`src/rtl/ram_sequencer.sv`:
```
// ram_sequencer: turns one byte/half/word load or store request into a
// sequence of single-byte accesses on a byte-wide synchronous block RAM.
//
// Each byte goes through SETUP (address/data/enables presented) and CAPTURE
// (enables held while the RAM performs its registered read). Every output
// is registered from the state of the previous cycle. This places the RAM
// strobe one cycle after SETUP, so the read byte is captured one cycle later
// still. Completion (done) follows 2n+1 edges after the edge that accepted
// start, where n is the byte count.
//
// Optional feature: define RAM_SEQ_MISALIGN_TRAP_EN to reject misaligned
// half/word accesses. Such an access skips the RAM entirely and completes
// with error=1. Without the macro, misaligned accesses are performed bytewise
// and error stays 0.

module ram_sequencer #(
  parameter int ADDR_WIDTH = 14
) (
  input  logic                  clk,
  input  logic                  reset,
  input  logic                  start,
  input  logic [ADDR_WIDTH-1:0] address,
  input  logic [1:0]            size,
  input  logic                  is_signed,
  input  logic                  write,
  input  logic [31:0]           wdata,
  output logic [31:0]           rdata,
  output logic                  busy,
  output logic                  done,
  output logic                  error,
  output logic [ADDR_WIDTH-1:0] ram_address,
  output logic [7:0]            ram_data_in,
  input  logic [7:0]            ram_data_out,
  output logic                  ram_chip_enable,
  output logic                  ram_write_enable
);

  localparam logic [1:0] IDLE    = 2'd0;
  localparam logic [1:0] SETUP   = 2'd1;
  localparam logic [1:0] CAPTURE = 2'd2;
  localparam logic [1:0] DONE    = 2'd3;

  // Sequencing state
  logic [1:0]            state_reg, state_next;
  logic [1:0]            k_reg, k_next;
  logic [1:0]            last_k_reg;
  logic [ADDR_WIDTH-1:0] addr_reg;
  logic                  signed_reg;
  logic                  write_reg;
  logic                  trap_reg;
  logic [31:0]           wdata_reg;

  // Request decode
  logic                  accept;
  logic                  misaligned;
  logic [1:0]            req_last_k;

  // Registered outputs
  logic [31:0]           rdata_reg, rdata_next;
  logic                  busy_reg, busy_next;
  logic                  done_reg, done_next;
  logic                  error_reg, error_next;
  logic [ADDR_WIDTH-1:0] ram_address_reg, ram_address_next;
  logic [7:0]            ram_data_in_reg, ram_data_in_next;
  logic                  ram_ce_reg, ram_ce_next;
  logic                  ram_we_reg, ram_we_next;

  // Read-capture pipeline: the RAM byte for lane cap_k appears one cycle
  // after the CAPTURE state, so the lane index and "last byte" flag ride along.
  logic                  cap_pend_reg, cap_pend_next;
  logic [1:0]            cap_k_reg, cap_k_next;
  logic                  cap_last_reg, cap_last_next;
  logic [3:0]            hit_mask;
  logic [3:0]            fill_mask;
  logic [7:0]            fill_byte;

  // Index of the final byte: 0 for byte, 1 for half, 3 for word (size 11 = word).
  assign req_last_k = (size == 2'b00) ? 2'd0 :
                      (size == 2'b01) ? 2'd1 : 2'd3;

  // A request is taken only from an idle sequencer that is not showing done.
  assign accept = (state_reg == IDLE) && start && !busy_reg && !done_reg;

`ifdef RAM_SEQ_MISALIGN_TRAP_EN
  // Halves need an even address, words a 4-byte aligned one.
  assign misaligned = ((size == 2'b01) && address[0]) ||
                      (size[1] && (address[1:0] != 2'b00));
`else
  assign misaligned = 1'b0;
`endif

  // Next-state and byte-index logic of the access sequencer
  always_comb begin
    state_next = state_reg;
    k_next     = k_reg;
    case (state_reg)
      IDLE: begin
        if (accept) begin
          k_next     = 2'd0;
          state_next = misaligned ? DONE : SETUP;
        end
      end
      SETUP: begin
        state_next = CAPTURE;
      end
      CAPTURE: begin
        if (k_reg == last_k_reg) begin
          state_next = DONE;
        end else begin
          k_next     = k_reg + 2'd1;
          state_next = SETUP;
        end
      end
      DONE: begin
        state_next = IDLE;
      end
      default: begin
        state_next = IDLE;
      end
    endcase
  end

  // Sequencer state and the request fields latched when start is accepted
  always_ff @(posedge clk or negedge reset) begin
    if (!reset) begin
      state_reg  <= IDLE;
      k_reg      <= 2'd0;
      last_k_reg <= 2'd0;
      addr_reg   <= '0;
      signed_reg <= 1'b0;
      write_reg  <= 1'b0;
      trap_reg   <= 1'b0;
      wdata_reg  <= 32'd0;
    end else begin
      state_reg <= state_next;
      k_reg     <= k_next;
      if (accept) begin
        last_k_reg <= req_last_k;
        addr_reg   <= address;
        signed_reg <= is_signed;
        write_reg  <= write;
        trap_reg   <= misaligned;
        wdata_reg  <= wdata;
      end
    end
  end

  // Output values derived from the current state, registered on the next edge
  always_comb begin
    ram_address_next = ram_address_reg;
    ram_data_in_next = ram_data_in_reg;
    ram_ce_next      = 1'b0;
    ram_we_next      = 1'b0;
    case (state_reg)
      SETUP: begin
        // Address wraps naturally at 2^ADDR_WIDTH through the truncated add.
        ram_address_next = addr_reg + {{(ADDR_WIDTH-2){1'b0}}, k_reg};
        ram_data_in_next = wdata_reg[8*k_reg +: 8];
        ram_ce_next      = 1'b1;
        ram_we_next      = write_reg;
      end
      CAPTURE: begin
        // Hold the strobe so the RAM sees a stable access for its read.
        ram_ce_next = ram_ce_reg;
        ram_we_next = ram_we_reg;
      end
      default: begin
      end
    endcase

    done_next  = (state_reg == DONE);
    error_next = (state_reg == DONE) && trap_reg;

    if (accept) begin
      busy_next = 1'b1;
    end else if (state_reg == DONE) begin
      busy_next = 1'b0;
    end else begin
      busy_next = busy_reg;
    end

    cap_pend_next = (state_reg == CAPTURE) && !write_reg;
    cap_k_next    = k_reg;
    cap_last_next = (k_reg == last_k_reg);
  end

  // Lane selection for the arriving read byte and the sign/zero fill above it
  assign hit_mask  = 4'b0001 << cap_k_reg;
  assign fill_mask = 4'b1110 << cap_k_reg;
  assign fill_byte = (signed_reg && ram_data_out[7]) ? 8'hFF : 8'h00;

  genvar gi;
  generate
    for (gi = 0; gi < 4; gi++) begin : g_lane
      // Each rdata byte either takes the RAM byte, the fill byte on the final
      // capture of a short load, or keeps its value (stores never touch it).
      assign rdata_next[8*gi +: 8] =
        !cap_pend_reg                    ? rdata_reg[8*gi +: 8] :
        hit_mask[gi]                     ? ram_data_out :
        (cap_last_reg && fill_mask[gi])  ? fill_byte :
                                           rdata_reg[8*gi +: 8];
    end
  endgenerate

  // Registered outputs and the read-capture pipeline
  always_ff @(posedge clk or negedge reset) begin
    if (!reset) begin
      rdata_reg       <= 32'd0;
      busy_reg        <= 1'b0;
      done_reg        <= 1'b0;
      error_reg       <= 1'b0;
      ram_address_reg <= '0;
      ram_data_in_reg <= 8'd0;
      ram_ce_reg      <= 1'b0;
      ram_we_reg      <= 1'b0;
      cap_pend_reg    <= 1'b0;
      cap_k_reg       <= 2'd0;
      cap_last_reg    <= 1'b0;
    end else begin
      rdata_reg       <= rdata_next;
      busy_reg        <= busy_next;
      done_reg        <= done_next;
      error_reg       <= error_next;
      ram_address_reg <= ram_address_next;
      ram_data_in_reg <= ram_data_in_next;
      ram_ce_reg      <= ram_ce_next;
      ram_we_reg      <= ram_we_next;
      cap_pend_reg    <= cap_pend_next;
      cap_k_reg       <= cap_k_next;
      cap_last_reg    <= cap_last_next;
    end
  end

  assign rdata            = rdata_reg;
  assign busy             = busy_reg;
  assign done             = done_reg;
  assign error            = error_reg;
  assign ram_address      = ram_address_reg;
  assign ram_data_in      = ram_data_in_reg;
  assign ram_chip_enable  = ram_ce_reg;
  assign ram_write_enable = ram_we_reg;

endmodule

```
`config.mk`:
```
export PLATFORM = ihp-sg13g2
export DESIGN_NAME = ram_sequencer
export DESIGN_NICKNAME = d
export VERILOG_FILES = /design/src/rtl/ram_sequencer.sv
export SDC_FILE = /design/constraint.sdc
export NUM_CORES = 1
export LEC_CHECK = 0
export ABC_AREA = 1
export BUFFER_PORTS_ARGS = -buffer_cell sg13g2_buf_2
export CAP_MARGIN = 20
export CORE_MARGIN = 25
export CORE_UTILIZATION = 45
export DETAILED_ROUTE_END_ITERATION = 10
export GPL_TIMING_DRIVEN = 0
export PLACE_DENSITY = 0.7
export SYNTH_ARGS = -nofsm -noshare
export SYNTH_HDL_FRONTEND = slang
export SYNTH_SLANG_ARGS = --single-unit
```
`constraint.sdc`:
```
create_clock -name clk -period 3.9 [get_ports clk]
set_input_delay 0.78 -clock clk [delete_from_list [all_inputs] [get_ports clk]]
set_output_delay 0.78 -clock clk [all_outputs]
set_load 0.02 [all_outputs]
```
Yosys cells after proc, flatten, opt, wreduce, memory -nomap -nowiden
Index checks and enable logic that the tools add are counted.
W data, S select, Z words.
{"block": "classes", "add_sub_neg": 2, "mul": 0, "div": 0, "order_cmp": 0, "n_eq_ne": 7, "shifts": 3, "muxes": 21, "bitwise": 0, "reduce_logical": 25}
{"operator": "$mux W8", "n": 9}
{"operator": "$shiftx A32 B6 Y8", "n": 1}
{"operator": "$add A14 B2 Y14", "n": 1}
{"operator": "$mux W2", "n": 6}
{"operator": "$reduce_bool A2 Y1", "n": 6}
{"operator": "$logic_and A1 B1 Y1", "n": 9}
{"operator": "$pmux W2 S4", "n": 1}
{"operator": "$reduce_and A2 Y1", "n": 4}
{"operator": "$eq A2 B1 Y1 const B", "n": 2}
{"operator": "$eq A2 B2 Y1 const B", "n": 2}
{"operator": "$logic_not A2 Y1", "n": 2}
{"operator": "$ne A2 B2 Y1 const B", "n": 2}
{"operator": "$pmux W1 S2", "n": 2}
{"operator": "$pmux W2 S2", "n": 1}
{"operator": "$shl A1 B2 Y4 const A", "n": 1}
{"operator": "$shl A4 B2 Y4 const A", "n": 1}
{"operator": "$logic_not A1 Y1", "n": 3}
{"operator": "$reduce_and A3 Y1", "n": 1}
{"operator": "$add A2 B1 Y2 const B", "n": 1}
{"operator": "$eq A2 B2 Y1", "n": 1}
{"operator": "$mux W1", "n": 2}
{"block": "word_totals", "regBits": 116, "latch_bits": 0, "ramBits": 0, "rom_bits": 0, "output_inout_bits": 59, "elab_cells": 78, "memories": 0}

Longest topological paths before layout
Gate-level depths: netlist (run 1).
{"block": "logic_depth", "word_depth": 6, "ltp_mapped": 10, "mapped_depth_nobuf": 10}

Worst setup path before layout (run 1)
No wires, ideal clock.
{"block": "synth_path", "path_kind": "input-to-reg", "from": "in start", "to": "reg addr_reg[4]", "setup_ns": 0.126, "t_arrival_ns": 1.487, "t_required_ns": 3.774, "slack_ns": 2.287, "stages": 7, "cell_sequence": "nand3b_1 or3_1 buf_1 buf_1 buf_1 nor2_1 a21oi_1"}
{"block": "synth_via", "elab_chain_len": 3}
{"element": "from (decl)", "line": "21", "source": "input logic start,"}
{"element": "$logic_and A1 B1 Y1 (3 in a row)", "line": "82", "source": "assign accept = (state_reg == IDLE) && start && !busy_reg && !done_reg;"}
{"element": "to (signal assigned)", "line": "139", "source": "addr_reg <= address;"}
{"element": "to (decl)", "line": "47", "source": "logic [ADDR_WIDTH-1:0] addr_reg;"}
Every way passes these cells.
A chain may end at the register's enable or synchronous reset.

Final worst setup path (run 1)
{"block": "layout_path", "from": "reg k_reg[0] (netlist: cap_k_next[0])", "to": "reg ram_address_reg[12] (netlist: ram_address[12])"}
{"block": "layout_via", "elab_chain_len": 1}
{"element": "from (decl)", "line": "45", "source": "logic [1:0] k_reg, k_next;"}
{"element": "from (signal assigned)", "line": "136", "source": "k_reg <= k_next;"}
{"element": "$add A14 B2 Y14", "line": "157", "source": "ram_address_next = addr_reg + {{(ADDR_WIDTH-2){1'b0}}, k_reg};"}
{"element": "to (signal assigned)", "line": "224", "source": "ram_address_reg <= ram_address_next;"}
{"element": "to (decl)", "line": "63", "source": "logic [ADDR_WIDTH-1:0] ram_address_reg, ram_address_next;"}
Every way passes these cells.

==> summary.md, run 1 <==
| Metric | Value |
|---|---|
| Antenna Nets Post-Route | 0 |
| Mean Syn Cell Area | 18.9 um2 |
| Sink Count | 116 |
| Final hold vios | 0 |
| Post-layout net count | 758 |
| Critical Path Sink Type | register |
| Final worst path period share | 48.2% |
| Synth Register Bits | 116 |
| Failing checks | fanout limit |
| I/O pin count | 120 |
| Unique masters post-synth | 22 |
| Resize count post-CTS | 0 |
| Flop pwr share | 46.3% |
| Clock Tree Root | buf_8 |
| Fin cells | 707 |
| Clk pwr share | 31.2% |
| Switch Pwr | 1.37 mW |
| Post-synthesis compound-gate area fraction | 13.9% |
| Total power divided by cell area | 449 mW/mm2 |
| Htree depth | 5 |
| Simple-Gate Fraction of Synth Area | 8.96% |
| Switching Fraction | 25.1% |
| PortBufs | 118 |
| Share of cells above drive strength 1 | 24.5% |
| CP Data Required Time | 4.14 ns |
| Core area | 0.0199 mm2 |
| Reg-to-reg slack, setup | 2.02 ns |
| Post-detail-place hpwl | 16000 um |
| Antenna cell count | 0 |
| RSZ-0062 raised after global routing | no |
| DRT Wirelength | 20700 um |
| Largest net degree at the start of global routing | 17 |
| CTS tree | done |
| Cell Rows | 37 |
| Max clock buf depth | 3 |
| Vias/cell | 5.79 |
| Layout area overhead | 32.4% |
| Fin Setup TNS | 0 ns |
| Vias | 4094 |
| Most common cell after layout, fill and taps aside | buf_2 |
| CTS Buf Count | 49 |
| Total gr overflow | 0 |
| XOR/XNOR share of the synthesized area | 0.952% |
| Remaining DRCs | 0 |
| Mux cell area share after synthesis | 8.92% |
| Comb power frac | 22.5% |
| Hold_buf cts | 0 |
| Vias in the first global route | 4398 |
| Drt pass-1 iters | 4 |
| Worst clock skew | 0.00602 ns |
| First-pass GRT wire length | 31200 um |
| Relative slew slack | 89.2% |
| CP max FO | 6 |
| Max-fanout violation count | 1 |
| Worst Hold Class | reg2reg |
| Slew @ Worst Pin | 0.270 ns |
| Startpoint types | register |
| Die X | 193 um |
| Max Slew Vio Count | 0 |
| Initial DRC Count | 230 |
| Routed WL per cell | 29.2 um |
| Initial antenna violation count | 0 |
| Commonest non-fill, non-tap cells in the layout | buf_2, dfrbpq_1, buf_1, a21oi_1, inv_1 |
| Placed cells | 646 |
| Status | complete, but fails checks |
| Yosys warns | 1 |
| Worst EP arrival | 2.12 ns |
| Sequential cell area fraction in the yosys report | 62.1% |
| Worst vdd ir | 3.89 mV |
| Post-Synthesis Cells | 483 |
| Mapped Nets | 544 |
| Clock latency on the worst-skew pair | 0.36 ns |
| Max-Cap Viols | 0 |
| N_taps | 0 |
| RD Place Congestion | 0.554 |
| CP Class | reg2reg |
| Int Pwr | 4.07 mW |
| Initial Utilization | 46.1% |
| Post-CTS setup repair buffer count | 0 |
| Post-Syn Area | 0.00915 mm2 |
| Post-layout minimum cycle time | 1.88 ns |
| Leak Pwr | 574 nW |
| Largest family of logic cells by synthesized area | compound AO/OA/AOI/OAI gates |
| Hold_ws | 0.260 ns |
| Die Area | 0.0371 mm2 |
| Fmax | 532 MHz |
| Reg clk slew, reported paths | 0.02 ns |
| Die Y | 193 um |
| Total track usage | 7.56% |
| Final-report setup violation count | 0 |
## area by class of cell
| class | instances | area, um2 |
|---|---|---|
| fillers | 1031 | 7750 |
| repair buffers | 163 | 1400 |
| tie cells | 1 | 7.26 |
| flip-flops and latches | 116 | 5680 |
| plain buffers | 27 | 198 |
| inverters | 49 | 267 |
| multi-input cells | 290 | 3000 |
| clock inverters | 12 | 65.3 |
| clock buffers | 49 | 1500 |
## synth_stat cells
master,instances,area (um2)
a21o_1,13,165
a21oi_1,67,608
a22oi_1,1,10.8
buf_1,26,189
buf_2,1,9.07
dfrbpq_1,116,5680
inv_1,49,267
mux2_1,45,816
nand2_1,39,283
nand2_2,3,32.7
nand2b_1,4,36.3
nand3_1,7,63.5
nand3b_1,1,12.7
nor2_1,44,319
nor2b_1,1,9.07
nor3_1,2,18.1
nor3_2,2,32.7
o21ai_1,54,490
or3_1,1,12.7
tielo,1,7.26
xnor2_1,3,43.5
xor2_1,3,43.5
## critical path: stages, from the launching register on
cell	delay (ns)
dfrbpq_1	0.22
nand2_2	0.09
o21ai_1	0.20
nand3_1	0.29
nor3_2	0.19
nand3_1	0.24
nor3_2	0.27
nand2_2	0.10
nand2_1	0.05
nand3_1	0.07
nand2_1	0.04
## layer usage
layer / up-vias / track usage (%) / routed length (um)
Metal5: - / 0 / 0
Metal4: 0 / 0.170 / 354
Metal2: 1884 / 18.9 / 11200
Metal1: 2158 / - / -
Metal3: 52 / 11.9 / 9140
## final timing paths
check / to / startpoint / cells past startpoint
max in group asynchronous: cap_k_next[1] / reset / 5
worst max-delay path: ram_address[12] / cap_k_next[0] / 10
worst min register to register: cap_k_reg[1] / cap_k_next[1] / 0
worst min-delay path: cap_k_reg[1] / cap_k_next[1] / 0
worst max register to register: ram_address[12] / cap_k_next[0] / 10
min in group asynchronous: wdata_reg[29] / reset / 3
## stage by stage
step	area, um2	setup WS [ns]	power, mW	utilization [%]
after floorplan	9150	2.29	3.23	-
after global placement	10200	1.49	3.67	51.4
after detailed placement	10500	1.82	3.75	53.1
after CTS	12100	2.02	5.47	61.0
after global routing	12100	1.83	5.69	61.0
final	12100	2.02	5.44	61.0
## power by group through the flow
stage	clock [mW]	combinational, mW	sequential [mW]
finish	1.70	1.22	2.52
global route	1.78	1.35	2.56
CTS	1.71	1.24	2.52
detailed placement	0	1.22	2.53
global placement	0	1.15	2.52
floorplan	0	0.607	2.63
## kinds of logic after synthesis
group | Yosys count
AOI/OAI and AO/OA | 135
xor gates and xnor gates | 6
buffers and inverters | 76
DFF | 116
muxes | 45
other | 1
and+or+nand+nor | 104
No activity file was read; power rests on OpenSTA's default activity.
==> run 2, diff against run 1 <==
--- a/config.mk
+++ b/config.mk
@@ -12,7 +12,7 @@
 export CORE_UTILIZATION = 45
 export DETAILED_ROUTE_END_ITERATION = 10
 export GPL_TIMING_DRIVEN = 0
-export PLACE_DENSITY = 0.7
+export PLACE_DENSITY = 0.72
 export SYNTH_ARGS = -nofsm -noshare
 export SYNTH_HDL_FRONTEND = slang
 export SYNTH_SLANG_ARGS = --single-unit
==> constraint.sdc (replaced) <==
create_clock -name clk -period 1.6 [get_ports clk]
set_input_delay 0.32 -clock clk [delete_from_list [all_inputs] [get_ports clk]]
set_output_delay 0.32 -clock clk [all_outputs]
set_load 0.02 [all_outputs]
==> summary.md, run 2 (synthesis gave the netlist of run 1 again) <==
| Metric | Value |
|---|---|
| Initial antenna violation count | 0 |
| Commonest non-fill, non-tap cells in the layout | buf_2, dfrbpq_1, buf_1, a21oi_1, inv_1 |
| Core area | 0.0199 mm2 |
| Largest net degree at the start of global routing | 17 |
| Leak Pwr | 585 nW |
| Clock Tree Root | buf_8 |
| Relative slew slack | 89.8% |
| CP Data Required Time | 1.84 ns |
| Layout area overhead | 33.0% |
| Worst EP arrival | 1.76 ns |
| Vias/cell | 5.77 |
| Share of cells above drive strength 1 | 24.9% |
| Critical path, cell by cell | nand2_2, o21ai_1, nand3_1, buf_4, nor3_2, nand3_1, buf_1, o21ai_1, nand2b_1, a21oi_1 |
| Tot Pwr | 13.3 mW |
| Worst Path Buf+Inv | 2 |
| Worst clock skew | 0.00935 ns |
| Sink Count | 116 |
| CTS tree | done |
| Htree depth | 5 |
| Remaining DRCs | 0 |
| Cell Rows | 37 |
| Worst Hold Class | in2reg |
| RD Place Congestion | 0.558 |
| Fmax | 657 MHz |
| Die Area | 0.0371 mm2 |
| Area of the multi-input gates | 0.00300 mm2 |
| Antenna cell count | 0 |
| Max clock buf depth | 3 |
| Core Util, Final | 61.3% |
| Critical Path Max Stage Delay | 0.22 ns |
| Worst vdd ir | 12.0 mV |
| Slew @ Worst Pin | 0.257 ns |
| Initial Utilization | 46.1% |
| First-pass GRT wire length | 31700 um |
| Clock latency on the worst-skew pair | 0.36 ns |
| Failing checks | fanout limit |
| Total gr overflow | 0 |
| Status | complete, but fails checks |
| DRT Wirelength | 21200 um |
| Max-Cap Viols | 0 |
| Fin Setup TNS | 0 ns |
| Total power divided by cell area | 1090 mW/mm2 |
| Post-detail-place hpwl | 16200 um |
| I/O pin count | 120 |
| Vias in the first global route | 4451 |
| Hold_buf cts | 0 |
| Reg clk slew, reported paths | 0.02 ns |
| Metal3 wire length | 9540 um |
| Placed cells | 643 |
| CP max FO | 4 |
| Drt pass-1 iters | 6 |
| Post-layout net count | 762 |
| Hold_ws | 0.135 ns |
| Routed WL per cell | 29.8 um |
| CP Class | reg2reg |
| Fin cells | 711 |
| Max-fanout violation count | 1 |
| Metal2 Wirelength | 11200 um |
| FILL cells | 979 |
| Metal4 WL post-DR | 469 um |
| Startpoint types | register |
| Final hold vios | 0 |
| Most common cell after layout, fill and taps aside | buf_2 |
| Critical Path Sink Type | register |
| Reg-to-reg slack, setup | 0.08 ns |
| Max Slew Vio Count | 0 |
| N_taps | 0 |
| CP delay by family, top | simple AND/OR/NAND/NOR gates |
| Final worst path period share | 95.1% |
| Antenna Nets Post-Route | 0 |
| Die Y | 193 um |
| Post-layout minimum cycle time | 1.52 ns |
| CTS Buf Count | 49 |
| Final-report setup violation count | 0 |
| Total track usage | 7.72% |
| Vias | 4104 |
| Slowest cell on crit path | dfrbpq_1 |
| Area occupied by registers | 0.00568 mm2 |
| Initial DRC Count | 258 |
| Die X | 193 um |
| PortBufs | 118 |
[run 2: changes by cell type in the layout (fill, tap and decap cells not counted)]
cell,change
buf_8,+1
buf_4,+1
buf_2,+2
[run 2: area by class of cell]
cell class,instances,share of cell area (%)
Clock inverter,12,0.537
Buffer,27,1.62
Clock buffer,49,12.4
Sequential cell,116,46.7
Tie cell,1,0.0596
Multi-Input combinational cell,290,24.6
Inverter,49,2.19
Timing Repair Buffer,167,11.9
[run 2: through the flow]
| step | worst slack (ns) | instance area [um2] |
|---|---|---|
| 2_1_floorplan | 0.180 | 9150 |
| 3_3_place_gp | -0.346 | 10200 |
| 3_5_place_dp | -0.119 | 10500 |
| 4_1_cts | 0.0190 | 12100 |
| 5_1_grt | -0.0367 | 12200 |
| 6_report | 0.0777 | 12200 |
[run 2: timing repair]
item | 4_1_cts | 5_1_grt
cloned | 0 | 0
endpoints found under the hold margin | 0 | 0
pin swaps | 2 | 5
gates resized for setup | 0 | 2
setup buffers | 2 | 4
endpoints found under the setup margin | 5 | 23
[run 2: path summary, 6_finish.rpt]
check	end	startpoint	depth (start not counted)
max	ram_address[9]	cap_k_next[0]	10
min	wdata_reg[21]	wdata[21]	3
max reg2reg	ram_address[9]	cap_k_next[0]	10
min reg2reg	cap_k_reg[1]	cap_k_next[1]	0
max in group asynchronous	rdata[8]	reset	5
min in group asynchronous	wdata_reg[9]	reset	2
[run 2: metal layers]
layer | GRT usage, % | vias to the layer above | part of all wire (%)
Metal4 | 0 | 0 | 2.2
Metal2 | 19.4 | 1881 | 53
Metal1 | - | 2156 | -
Metal3 | 12.3 | 67 | 45
Metal5 | 0 | - | 0
[run 2: worst min-delay path: stages]
cell	delay [ns]
buf_2	0.05
nor2_1	0.03
a21oi_1	0.03
[run 2: power breakdown]
group,internal [mW],total [mW],switching [mW]
clock network,2.98,4.13,1.16
registers,5.71,6.13,0.423
logic,1.25,2.99,1.74
